==> config.mk <==
export PLATFORM = asap7
export DESIGN_NAME = pal_cfg_loader
export DESIGN_NICKNAME = d
export VERILOG_FILES = /design/src/rtl/pal_cfg_loader.sv
export SDC_FILE = /design/constraint.sdc
export NUM_CORES = 1
export LEC_CHECK = 0
export ABC_AREA = 1
export BUFFER_PORTS_ARGS = -buffer_cell BUFx2_ASAP7_75t_R
export CORE_MARGIN = 1.5
export CORE_UTILIZATION = 60
export CORNER = WC
export DETAILED_ROUTE_END_ITERATION = 7
export HOLD_SLACK_MARGIN = 6.0
export PLACE_DENSITY_LB_ADDON = 0.2
export SYNTH_ARGS = -nofsm -noshare
export SYNTH_HDL_FRONTEND = slang
export SYNTH_SLANG_ARGS = --single-unit
==> constraint.sdc <==
# times in ps, capacitances in fF
create_clock -name CLK -period 438 [get_ports CLK]
set_clock_uncertainty 10 [all_clocks]
set_input_delay 0 -clock CLK [delete_from_list [all_inputs] [get_ports CLK]]
set_output_delay 0 -clock CLK [all_outputs]
set_load 10 [all_outputs]
==> src/rtl/pal_cfg_loader.sv <==
// PAL configuration sequencer: takes bitstream bytes over valid/ready, shifts them LSB-first
// onto the PAL config line, then holds the apply strobe before signalling completion.
module pal_cfg_loader #(
  parameter int unsigned CFG_LEN      = 280,
  parameter int unsigned APPLY_CYCLES = 2
) (
  input  logic       CLK,
  input  logic       RES_N,
  input  logic       START,
  input  logic       ABORT,
  input  logic [7:0] DATA_IN,
  input  logic       DATA_VALID,
  output logic       DATA_READY,
  output logic       CFG_BIT,
  output logic       CFG_SHIFT,
  output logic       CFG_APPLY,
  output logic       BUSY,
  output logic       DONE
);

  localparam int unsigned CntW = $clog2(CFG_LEN + 1);
  localparam int unsigned AppW = (APPLY_CYCLES > 1) ? $clog2(APPLY_CYCLES + 1) : 1;
  localparam logic [CntW-1:0] LenMax = CntW'(CFG_LEN);
  localparam logic [AppW-1:0] AppMax = AppW'(APPLY_CYCLES);

  typedef enum logic [2:0] {StIdle, StLoad, StShift, StApply, StFin} state_e;

  state_e          r_state;
  logic [6:0]      r_sreg;
  logic [CntW-1:0] r_cnt;
  logic [3:0]      r_bit_idx;
  logic [AppW-1:0] r_app_cnt;
  logic            r_cfg_bit;
  logic            r_cfg_shift;
  logic            r_cfg_apply;
  logic            r_busy;
  logic            r_done;

  // r_cnt and r_bit_idx count the bit currently presented on CFG_BIT
  logic w_byte_end;
  assign w_byte_end = (r_bit_idx == 4'd8) || (r_cnt == LenMax);

  always_ff @(posedge CLK or negedge RES_N) begin
    if (!RES_N) begin
      r_state     <= StIdle;
      r_sreg      <= '0;
      r_cnt       <= '0;
      r_bit_idx   <= '0;
      r_app_cnt   <= '0;
      r_cfg_bit   <= 1'b0;
      r_cfg_shift <= 1'b0;
      r_cfg_apply <= 1'b0;
      r_busy      <= 1'b0;
      r_done      <= 1'b0;
    end else begin
      r_done <= 1'b0;
      if (ABORT && (r_state inside {StLoad, StShift, StApply})) begin
        r_state     <= StIdle;
        r_cfg_shift <= 1'b0;
        r_cfg_apply <= 1'b0;
        r_busy      <= 1'b0;
      end else begin
        unique case (r_state)
          StIdle: begin
            if (START) begin
              r_state <= StLoad;
              r_cnt   <= '0;
              r_busy  <= 1'b1;
            end
          end
          StLoad: begin
            // Bit 0 goes out in the first SHIFT cycle, so only bits 7:1 are kept
            if (DATA_VALID) begin
              r_state     <= StShift;
              r_sreg      <= DATA_IN[7:1];
              r_cfg_bit   <= DATA_IN[0];
              r_cfg_shift <= 1'b1;
              r_cnt       <= r_cnt + 1'b1;
              r_bit_idx   <= 4'd1;
            end
          end
          StShift: begin
            if (w_byte_end) begin
              r_cfg_shift <= 1'b0;
              if (r_cnt == LenMax) begin
                r_state     <= StApply;
                r_cfg_apply <= 1'b1;
                r_app_cnt   <= AppW'(1);
              end else begin
                r_state <= StLoad;
              end
            end else begin
              r_cfg_bit <= r_sreg[0];
              r_sreg    <= {1'b0, r_sreg[6:1]};
              r_cnt     <= r_cnt + 1'b1;
              r_bit_idx <= r_bit_idx + 1'b1;
            end
          end
          StApply: begin
            if (r_app_cnt == AppMax) begin
              r_state     <= StFin;
              r_cfg_apply <= 1'b0;
              r_done      <= 1'b1;
            end else begin
              r_app_cnt <= r_app_cnt + 1'b1;
            end
          end
          StFin: begin
            r_state <= StIdle;
            r_busy  <= 1'b0;
          end
          default: begin
            r_state <= StIdle;
            r_busy  <= 1'b0;
          end
        endcase
      end
    end
  end

  assign DATA_READY = (r_state == StLoad);
  assign CFG_BIT    = r_cfg_bit;
  assign CFG_SHIFT  = r_cfg_shift;
  assign CFG_APPLY  = r_cfg_apply;
  assign BUSY       = r_busy;
  assign DONE       = r_done;

endmodule

==> out/summary.txt, run 1 <==
CTS clk-pin slew, worst paths - 44 ps
Leak Pwr - 375 nW
P_sw - 0.175 mW
Largest net degree at the start of global routing - 31
Cell Chain, Critical Path - BUFx2, INVx4, OA21x2, AND2x4, INVx2, AOI21x1, BUFx3, OAI21x1, OAI21x1
Commonest non-fill, non-tap cell in the layout - BUFx2
RD Place Congestion - 0.530
Mapped Area - 31.1 um2
Max cap viols - 0
First-pass GRT wire length - 900 um
Final WS setup - 6.83 ps
CP Data Required Time - 469 ps
Via count - 2220
Top cell type's share of synthesized area - 0.365
Die width - 10.2 um
Input/output buffers - 18
Internal power - 0.164 mW
Core Util, Final - 0.743
Worst VDD drop - 3.32 mV
Setup Viol. Count Final - 0
Fin nets - 339
Synth area leaders - DFFASRHQNx1, OAI21x1, NOR2x1
Clock Path Buffers - 2
H-tree levels - 2
GRT overflow - 0
CP max FO - 11
Sequential share of power - 0.262
Dpl ws - -1.81 ps
DP Wirelength - 385 um
Share of cells above drive strength 1 - 0.268
Final ANT Viol Nets - 0
Switching share of power - 0.516
Worst path max stage delay - 103 ps
Core area - 50.4 um2
Final Routed Wirelength - 529 um
Via density - 5.89
Sequential element share of the synthesized area - 0.365
Final Cycle Share - 0.984
Most used cell, CP - OAI21x1
Initial core utilization - 0.618
Kind of cell adding the most delay to the critical path - buffers and inverters
GRT Total Usage - 0.0675
Fillers - 276
Clock insertion delay at the later pin of the skew report - 75 ps
Die H - 10.2 um
Clock sink count - 30
CP startpoint kind - register
Die Area - 104 um2
Final min period - 431 ps
Max-slew violations - 0
Synth Register Bits - 30
Mapped Cells - 242
Number of global-route vias before repair - 2056
Top cell type by total area after synthesis - DFFASRHQNx1
Cts bufs inserted - 5
DR pass1 iterations - 2
Status - completed
Iteration-0 DRC Markers - 23
Rows - 26
Hold Violations, Final - 0
Diode count - 0
Max Fclk - 2320 MHz
Comb power frac - 0.634
Crit path capture type - register
Slowest-stage cell, CP - DFFASRHQNx1
CTS tree - done
Placed Cells - 347
Post-Synthesis Mean Instance Area - 0.129 um2
Worst slew pin tran - 200 ps
Buf+Inv Stages, Crit Path - 4
Clk root buf - BUFx2
Worst hold path type - input pin to async pin
WL/cell - 1.40 um
RSZ-0062 raised after global routing - yes
Ys Warns - 1
Critical Path AT - 462 ps
Clock group share of total power - 0.104
Finished Layout Cells - 377
IO Pins - 19
DRC viols - 0
Synth-to-layout area growth - 20.2%
Pwr per Cell Area - 9060 nW/um2
Unique masters post-synth - 28
CP Class - register to register
Slew headroom - 0.375
Most frequent cells in the layout - BUFx2, OAI21x1, INVx1, DFFASRHQNx1, TIEHIx1
[registers in the layout, summed over array words and instances, names as in the netlist]
register and flops:
BUSY 1, CFG_APPLY 1, CFG_BIT 1, CFG_SHIFT 1, DONE 1, r_app_cnt 2
r_bit_idx 4, r_cnt 9, r_sreg 7, r_state 3
[worst min-delay path: stages]
cell   delay [ps]
BUFx2          19
BUFx2          23
BUFx2          23
BUFx2          90
[cells by family (layout without fill, tap and decap cells)]
logic type             count (synthesis)  in the layout  share of synthesized area
XOR/XNOR                               3              3                     0.0154
flip-flops                            30             30                      0.365
AND/OR/NAND/NOR                       73             73                      0.226
other                                  1             30                    0.00140
buffers and inverters                 54            108                      0.107
AO/OA/AOI/OAI                         81             81                      0.285
[synth_stat cells]
cell         number
AND2x4            1
NAND2x1          22
AO21x1           18
OR4x1             1
NOR2x2            2
INVx1            41
TIEHIx1           1
NOR3x1            1
OA21x2            3
DFFASRHQNx1      30
NAND3x1           2
BUFx4f            2
OR3x1             3
XOR2x2            3
BUFx3             1
AND3x1            4
INVx4             1
AND4x1            1
AOI21x1          13
NOR2x1           25
AND2x2            6
BUFx12f           2
BUFx2             1
BUFx6f            2
INVx2             4
OR2x2             1
NAND2x2           4
OAI21x1          47
[final cells by class]
type                            count  area, um2  share of cell area
Inverter                           46       2.11              0.0565
Clock buffer                        6      0.539              0.0144
Timing Repair Buffer               56       4.18               0.112
Multi-Input combinational cell    157       16.4               0.438
Sequential cell                    30       11.4               0.304
Tap cell                           52       1.52              0.0405
Tie cell                           30       1.31              0.0350
[final timing paths]
path | startpoint | end | slack (ps) | cells past startpoint
max in group asynchronous | RES_N | r_app_cnt[1] | 351 | 4
worst max register to register | r_state[0] | r_sreg[5] | 7 | 9
worst min register to register | CFG_SHIFT | CFG_SHIFT | 74 | 1
min in group CLK | DATA_IN[2] | r_sreg[1] | 13 | 6
worst min-delay path | RES_N | r_cnt[4] | 11 | 4
worst max-delay path | r_state[0] | r_sreg[5] | 7 | 9
[metrics by stage]
stage	setup TNS, ps	area [um2]	hold WS [ps]	power, mW
after floorplan	0	32.4	-38.2	0.283
after global placement	0	35.1	30.5	0.297
after detailed placement	-1.81	35.1	29.9	0.299
after CTS	0	37.4	10.4	0.339
after global routing	-38.6	37.4	9.58	0.353
final	0	37.4	11.2	0.339
[repair_timing]
item	in CTS	in global routing
gates resized for setup	0	1
endpoints found under the hold margin	41	0
endpoints found under the setup margin	1	19
setup buffers	2	0
hold buffers	22	0
pin swaps	0	1
[power by group through the flow]
| stage | sequential, mW | combinational, mW | clock, mW |
|---|---|---|---|
| after floorplan | 0.0922 | 0.191 | 0 |
| after global placement | 0.0916 | 0.205 | 0 |
| after detailed placement | 0.0920 | 0.207 | 0 |
| after CTS | 0.0888 | 0.215 | 0.0356 |
| after global routing | 0.0901 | 0.225 | 0.0378 |
| final | 0.0888 | 0.215 | 0.0353 |
[layer usage]
metal | wire length (um) | global-route usage | vias to the layer above
M3 | 272 | 0.139 | 97
M2 | 199 | 0.147 | 1208
M5 | 14 | 0.0198 | 0
M7 | 0 | 0 | -
M4 | 42 | 0.0227 | 14
M1 | - | - | 901
M6 | 0 | 0 | 0
Note: power is estimated with default switching activity, not from simulation.
==> run 2, diff against run 1 <==
--- a/config.mk
+++ b/config.mk
@@ -7,8 +7,10 @@
 export LEC_CHECK = 0
 export ABC_AREA = 1
 export BUFFER_PORTS_ARGS = -buffer_cell BUFx2_ASAP7_75t_R
+export CELL_PAD_IN_SITES_DETAIL_PLACEMENT = 1
+export CELL_PAD_IN_SITES_GLOBAL_PLACEMENT = 2
 export CORE_MARGIN = 1.5
-export CORE_UTILIZATION = 60
+export CORE_UTILIZATION = 40
 export CORNER = WC
 export DETAILED_ROUTE_END_ITERATION = 7
 export HOLD_SLACK_MARGIN = 6.0
==> out/summary.txt, run 2 (synthesis results as in run 1) <==
CP Data Required Time - 470 ps (+2 ps)
Most frequent cells in the layout - BUFx2, OAI21x1, INVx1, DFFASRHQNx1, TIEHIx1
Share of cells above drive strength 1 - 0.291 (+0.0236)
H-tree levels - 2 (unchanged)
Buf+Inv Stages, Crit Path - 2 (-2)
DP Wirelength - 435 um (+13%)
M2 WL - 260 um (+31%)
Final Cycle Share - 0.977 (-0.00748)
Status - completed
Leak Pwr - 399 nW (+6.4%)
Number of global-route vias before repair - 2226 (+8.3%)
GRT overflow - 0 (unchanged)
Die Area - 140 um2 (+34%)
Diode count - 0 (unchanged)
Final min period - 428 ps (-3.28 ps)
Top reg by flops - r_cnt
DR pass1 iterations - 2 (unchanged)
Worst VDD drop - 2.33 mV (-30%)
CP startpoint kind - register
Via density - 5.67 (-3.7%)
Critical Path AT - 460 ps (-2 ps)
Cts bufs inserted - 5 (unchanged)
WHS Path Cells - 6
Clock insertion delay at the later pin of the skew report - 75 ps (about the same)
Final WS setup - 10.1 ps (+3.28 ps)
Clk root buf - BUFx2
Fillers - 579 (+110%)
Final Routed Wirelength - 612 um (+16%)
Dpl ws - -3.60 ps (-1.79 ps)
Worst slew pin tran - 213 ps (+12.6 ps)
Final ANT Viol Nets - 0 (unchanged)
Die width - 11.8 um (+16%)
M4 wire len - 27 um (-36%)
RD Place Congestion - 0.520 (-1.9%)
Largest net degree at the start of global routing - 31 (unchanged)
Worst path max stage delay - 120 ps (+18 ps)
Worst hold path type - input pin to register
Worst path depth - 8 (-1)
CTS clk-pin slew, worst paths - 45 ps (about the same)
Synth-to-layout area growth - 24.6%
Number of flip-flops in the largest register - 9 (unchanged)
Fin nets - 345 (+1.8%)
Hold Violations, Final - 0 (unchanged)
First-pass GRT wire length - 1020 um (+14%)
GRT Total Usage - 0.0561 (-0.0114)
Core Util, Final - 0.510 (-0.232)
Crit path capture type - register
Regs by FF count - r_cnt (9), r_sreg (7), r_bit_idx (4)
Setup Viol. Count Final - 0 (unchanged)
Pwr per Cell Area - 9240 nW/um2 (+2.0%)
CTS tree - done
Most used cell, CP - NAND2x2
Via count - 2252 (+1.4%)
Kind of cell adding the most delay to the critical path - simple AND/OR/NAND/NOR gates
Rows - 32 (+23%)
Reg2Reg Depth - 8 (-1)
Cell Chain, Critical Path - BUFx3, NAND2x2, NOR2x1, AND2x2, AO21x1, INVx2, NAND2x2, OAI21x1
IO Pins - 19 (unchanged)
Commonest non-fill, non-tap cell in the layout - BUFx2
Max-slew violations - 0 (unchanged)
Initial core utilization - 0.410 (-0.208)
Input/output buffers - 18 (unchanged)
Max Fclk - 2340 MHz (+0.77%)
DRC viols - 0 (unchanged)
WL/cell - 1.54 um (+9.9%)
Slew headroom - 0.336 (-0.0395)
Clock Path Buffers - 2 (unchanged)
Slowest-stage cell, CP - DFFASRHQNx1
Clock sink count - 30 (unchanged)
CP max FO - 8 (-3)
CP Class - register to register
M3 wire length - 310 um (+14%)
Core area - 76.0 um2 (+51%)
Die H - 11.8 um (+16%)
Iteration-0 DRC Markers - 34 (+48%)
Max cap viols - 0 (unchanged)
run 2: area by class of cell:
| class | count | area [um2] | share of cell area |
|---|---|---|---|
| tap | 64 | 1.87 | 0.0481 |
| inverter | 46 | 2.13 | 0.0549 |
| tie | 30 | 1.31 | 0.0338 |
| timing repair buffer | 61 | 4.74 | 0.122 |
| clock buffer | 8 | 0.816 | 0.0210 |
| sequential | 30 | 11.4 | 0.293 |
| multi-input combinational | 158 | 16.6 | 0.427 |
run 2: tightest hold or removal path, cell delays in order:
cell and delay, ps:
BUFx2 19, BUFx2 30, AND2x4 33, NOR2x1 14, INVx1 13, OAI21x1 13
run 2: final timing paths:
kind                                 start           end  slack, ps
worst min-delay path                 ABORT    r_state[0]          9
max in group asynchronous            RES_N  r_bit_idx[2]        349
worst max-delay path            r_state[1]      r_cnt[2]         10
min in group asynchronous            RES_N      r_cnt[6]         15
worst max register to register  r_state[1]      r_cnt[2]         10
worst min register to register   CFG_APPLY     CFG_APPLY         75
run 2: power by group:
group	total [mW]	switching [mW]	internal, mW
clock network	0.0460	0.0217	0.0242
registers	0.0906	0.0132	0.0774
logic	0.222	0.145	0.0766
total	0.359	0.180	0.178
run 2: timing repair:
item,CTS,global route
gates resized for setup,1,10
endpoints found under the setup margin,1,21
gates cloned,0,2
hold buffers,22,0
setup buffers,1,7
endpoints found under the hold margin,41,0
pin swaps,0,4
run 2: metal layers:
metal | vias to the layer above | GRT usage | share of wire
M7 | - | 0 | 0
M6 | 0 | 0 | 0
M5 | 0 | 0.0137 | 0.021
M4 | 15 | 0.0148 | 0.044
M3 | 59 | 0.112 | 0.51
M2 | 1262 | 0.132 | 0.42
M1 | 916 | - | -
run 2: through the flow:
step | hold slack, ps | cell area (um2) | power (mW) | setup TNS, ps | instances
after floorplan | -38.2 | 32.4 | 0.283 | 0 | 271
after global placement | 31.0 | 35.4 | 0.299 | 0 | 357
after detailed placement | 30.0 | 35.4 | 0.300 | -3.60 | 357
after CTS | 8.66 | 37.9 | 0.348 | 0 | 388
after global routing | 8.17 | 38.8 | 0.376 | -20.3 | 397
final | 8.79 | 38.8 | 0.359 | 0 | 397
==> run 3, diff against run 2 <==
--- a/config.mk
+++ b/config.mk
@@ -10,7 +10,7 @@
 export CELL_PAD_IN_SITES_DETAIL_PLACEMENT = 1
 export CELL_PAD_IN_SITES_GLOBAL_PLACEMENT = 2
 export CORE_MARGIN = 1.5
-export CORE_UTILIZATION = 40
+export CORE_UTILIZATION = 36
 export CORNER = WC
 export DETAILED_ROUTE_END_ITERATION = 7
 export HOLD_SLACK_MARGIN = 6.0
==> constraint.sdc (replaced) <==
# times in ps, capacitances in fF
create_clock -name CLK -period 370 [get_ports CLK]
set_clock_uncertainty 10 [all_clocks]
set_input_delay 0 -clock CLK [delete_from_list [all_inputs] [get_ports CLK]]
set_output_delay 0 -clock CLK [all_outputs]
set_load 10 [all_outputs]
==> out/summary.txt, run 3 (synthesis results as in run 1) <==
FF-to-FF setup slack - -20 ps (-30 ps)
Regs by FF count - r_cnt (9), r_sreg (7), r_bit_idx (4)
CP startpoint kind - register
Worst hold path type - input pin to register
Largest net degree at the start of global routing - 31 (unchanged)
Worst reg2reg endpoint - r_cnt[5]
GRT Total Usage - 0.0548 (-0.00124)
Fin nets - 386 (+12%)
Core area - 85.3 um2 (+12%)
RD Place Congestion - 0.553 (+6.3%)
Top reg by flops - r_cnt
P_sw - 0.222 mW (+23%)
Most Crowded Layer GR - M3
Hold EP - r_sreg[3]
Fillers - 643 (+11%)
Internal power - 0.251 mW (+41%)
Input/output buffers - 18 (unchanged)
DP Wirelength - 483 um (+11%)
WL/cell - 1.44 um (-6.7%)
Leak Pwr - 493 nW (+24%)
Most frequent cells in the layout - BUFx2, OAI21x1, INVx1, DFFASRHQNx1, TIEHIx1
Via density - 5.37 (-5.3%)
Die Area - 151 um2 (+8.2%)
CTS tree - done
IO Pins - 19 (unchanged)
Slew headroom - 0.335 (-0.00105)
GR Util M4 - 0.0172 (+0.00245)
H-tree levels - 2 (unchanged)
Final ANT Viol Nets - 0 (unchanged)
Setup Viol. Count Final - 25 (+25)
GRT overflow - 0 (unchanged)
Placed Cells - 402 (+13%)
RSZ-0062 raised after global routing - yes
Min-delay src - DATA_IN[4]
Setup tns final - -324 ps (-324 ps)
CP max FO - 10 (+2)
Clock Path Buffers - 2 (unchanged)
Pwr per Cell Area - 11100 nW/um2 (+20%)
Violated checks - setup timing
Max cap viols - 0 (unchanged)
Iteration-0 DRC Markers - 22 (-35%)
Via count - 2370 (+5.2%)
DRC viols - 0 (unchanged)
Synth-to-layout area growth - 37.5%
CTS clk-pin slew, worst paths - 47 ps (+2 ps)
Final Cycle Share - 1.05 (+0.0764)
WHS Path Cells - 6 (unchanged)
Diode count - 0 (unchanged)
Finished Layout Cells - 441 (+11%)
Switching share of power - 0.469 (-0.0328)
Status - complete, but fails checks
Crit path capture type - register
Die H - 12.3 um (+4.0%)
Max Fclk - 2570 MHz (+9.8%)
CP Class - register to register
DR pass1 iterations - 3 (+1)
Clock sink count - 30 (unchanged)
Die width - 12.3 um (+4.0%)
CP Data Required Time - 406 ps (-64 ps)
Clock insertion delay at the later pin of the skew report - 76 ps (about the same)
Reg-to-Reg Start - r_state[0]
Final Routed Wirelength - 634 um (+3.6%)
Max-slew violations - 0 (unchanged)
Commonest non-fill, non-tap cell in the layout - BUFx2
Beginning of the critical path - r_state[0]
Number of flip-flops in the largest register - 9 (unchanged)
Final WS setup - -19.7 ps (-29.9 ps)
Clock group share of total power - 0.115 (-0.013)
Share of cells above drive strength 1 - 0.399 (+0.108)
Worst slew pin tran - 213 ps (+0.337 ps)
Sequential share of power - 0.219 (-0.034)
Hold Violations, Final - 0 (unchanged)
Comb power frac - 0.666 (+0.047)
Clk root buf - BUFx2
Routing usage on M2 - 0.112 (-0.0206)
Critical Path AT - 426 ps (-35 ps)
Reg2Reg Depth - 9 (+1)
First-pass GRT wire length - 1080 um (+5.4%)
Number of global-route vias before repair - 2428 (+9.1%)
Rows - 34 (+6.3%)
Final min period - 390 ps (-38.1 ps)
Cts bufs inserted - 5 (unchanged)
Worst VDD drop - 3.08 mV (+32%)
Initial core utilization - 0.365 (-0.0443)
Global Route M3 Usage - 0.119 (+0.00627)
-- run 3: power by group through the flow --
stage	clock network, mW	registers, mW	logic, mW
after floorplan	0	0.109	0.231
after global placement	0	0.106	0.289
after detailed placement	0	0.106	0.290
after CTS	0.0557	0.104	0.313
after global routing	0.0581	0.105	0.332
final	0.0545	0.104	0.315
-- run 3: layout make-up --
type / count / area (um2) / share of cell area
Multi-Input combinational cell: 157 / 16.6 / 0.388
Sequential cell: 30 / 11.4 / 0.266
Timing Repair Buffer: 103 / 8.47 / 0.198
Inverter: 46 / 2.27 / 0.0531
Tap cell: 68 / 1.98 / 0.0463
Tie cell: 30 / 1.31 / 0.0307
Clock buffer: 7 / 0.773 / 0.0181
-- run 3: through the flow --
| stage | worst slack, ps | hold WS (ps) | util | instance area, um2 | power [mW] |
|---|---|---|---|---|---|
| 6_report | -19.7 | 11.5 | 0.502 | 42.8 | 0.474 |
| 5_1_grt | -37.7 | 6.33 | 0.502 | 42.8 | 0.496 |
| 4_1_cts | -30.9 | 7.83 | 0.496 | 42.3 | 0.473 |
| 3_5_place_dp | -29.8 | 30.0 | 0.458 | 39.1 | 0.396 |
| 3_3_place_gp | -29.0 | 29.2 | 0.458 | 39.1 | 0.395 |
| 2_1_floorplan | -41.0 | -38.2 | - | 32.6 | 0.340 |
-- run 3: worst max-delay path by stage --
stage / to / cells after the start
final: r_cnt[5] / 9
after detailed placement: r_app_cnt[0] / 8
after floorplan: r_cnt[1] / 8
after global placement: r_bit_idx[1] / 6
after global routing: r_cnt[5] / 9
after CTS: r_app_cnt[0] / 8
-- run 3: what timing repair did --
action,4_1_cts,5_1_grt
setup buffers,4,5
hold buffers,23,1
setup endpoints to repair,27,29
pin swaps,13,18
resized for setup,11,8
endpoints found under the hold margin,41,1
-- run 3: metal layers --
| layer | share of wire | wire (um) |
|---|---|---|
| M3 | 0.52 | 328 |
| M7 | 0 | 0 |
| M4 | 0.044 | 28 |
| M2 | 0.41 | 259 |
| M5 | 0.027 | 17 |
| M6 | 0 | 0 |
-- run 3: critical path, stage by stage, from the launching register on --
cell         delay [ps]
DFFASRHQNx1         101
BUFx6f               39
INVx4                12
OA21x2               37
AND2x4               35
INVx3                12
AOI21x1              31
BUFx6f               44
OAI21x1              21
OAI21x1              15
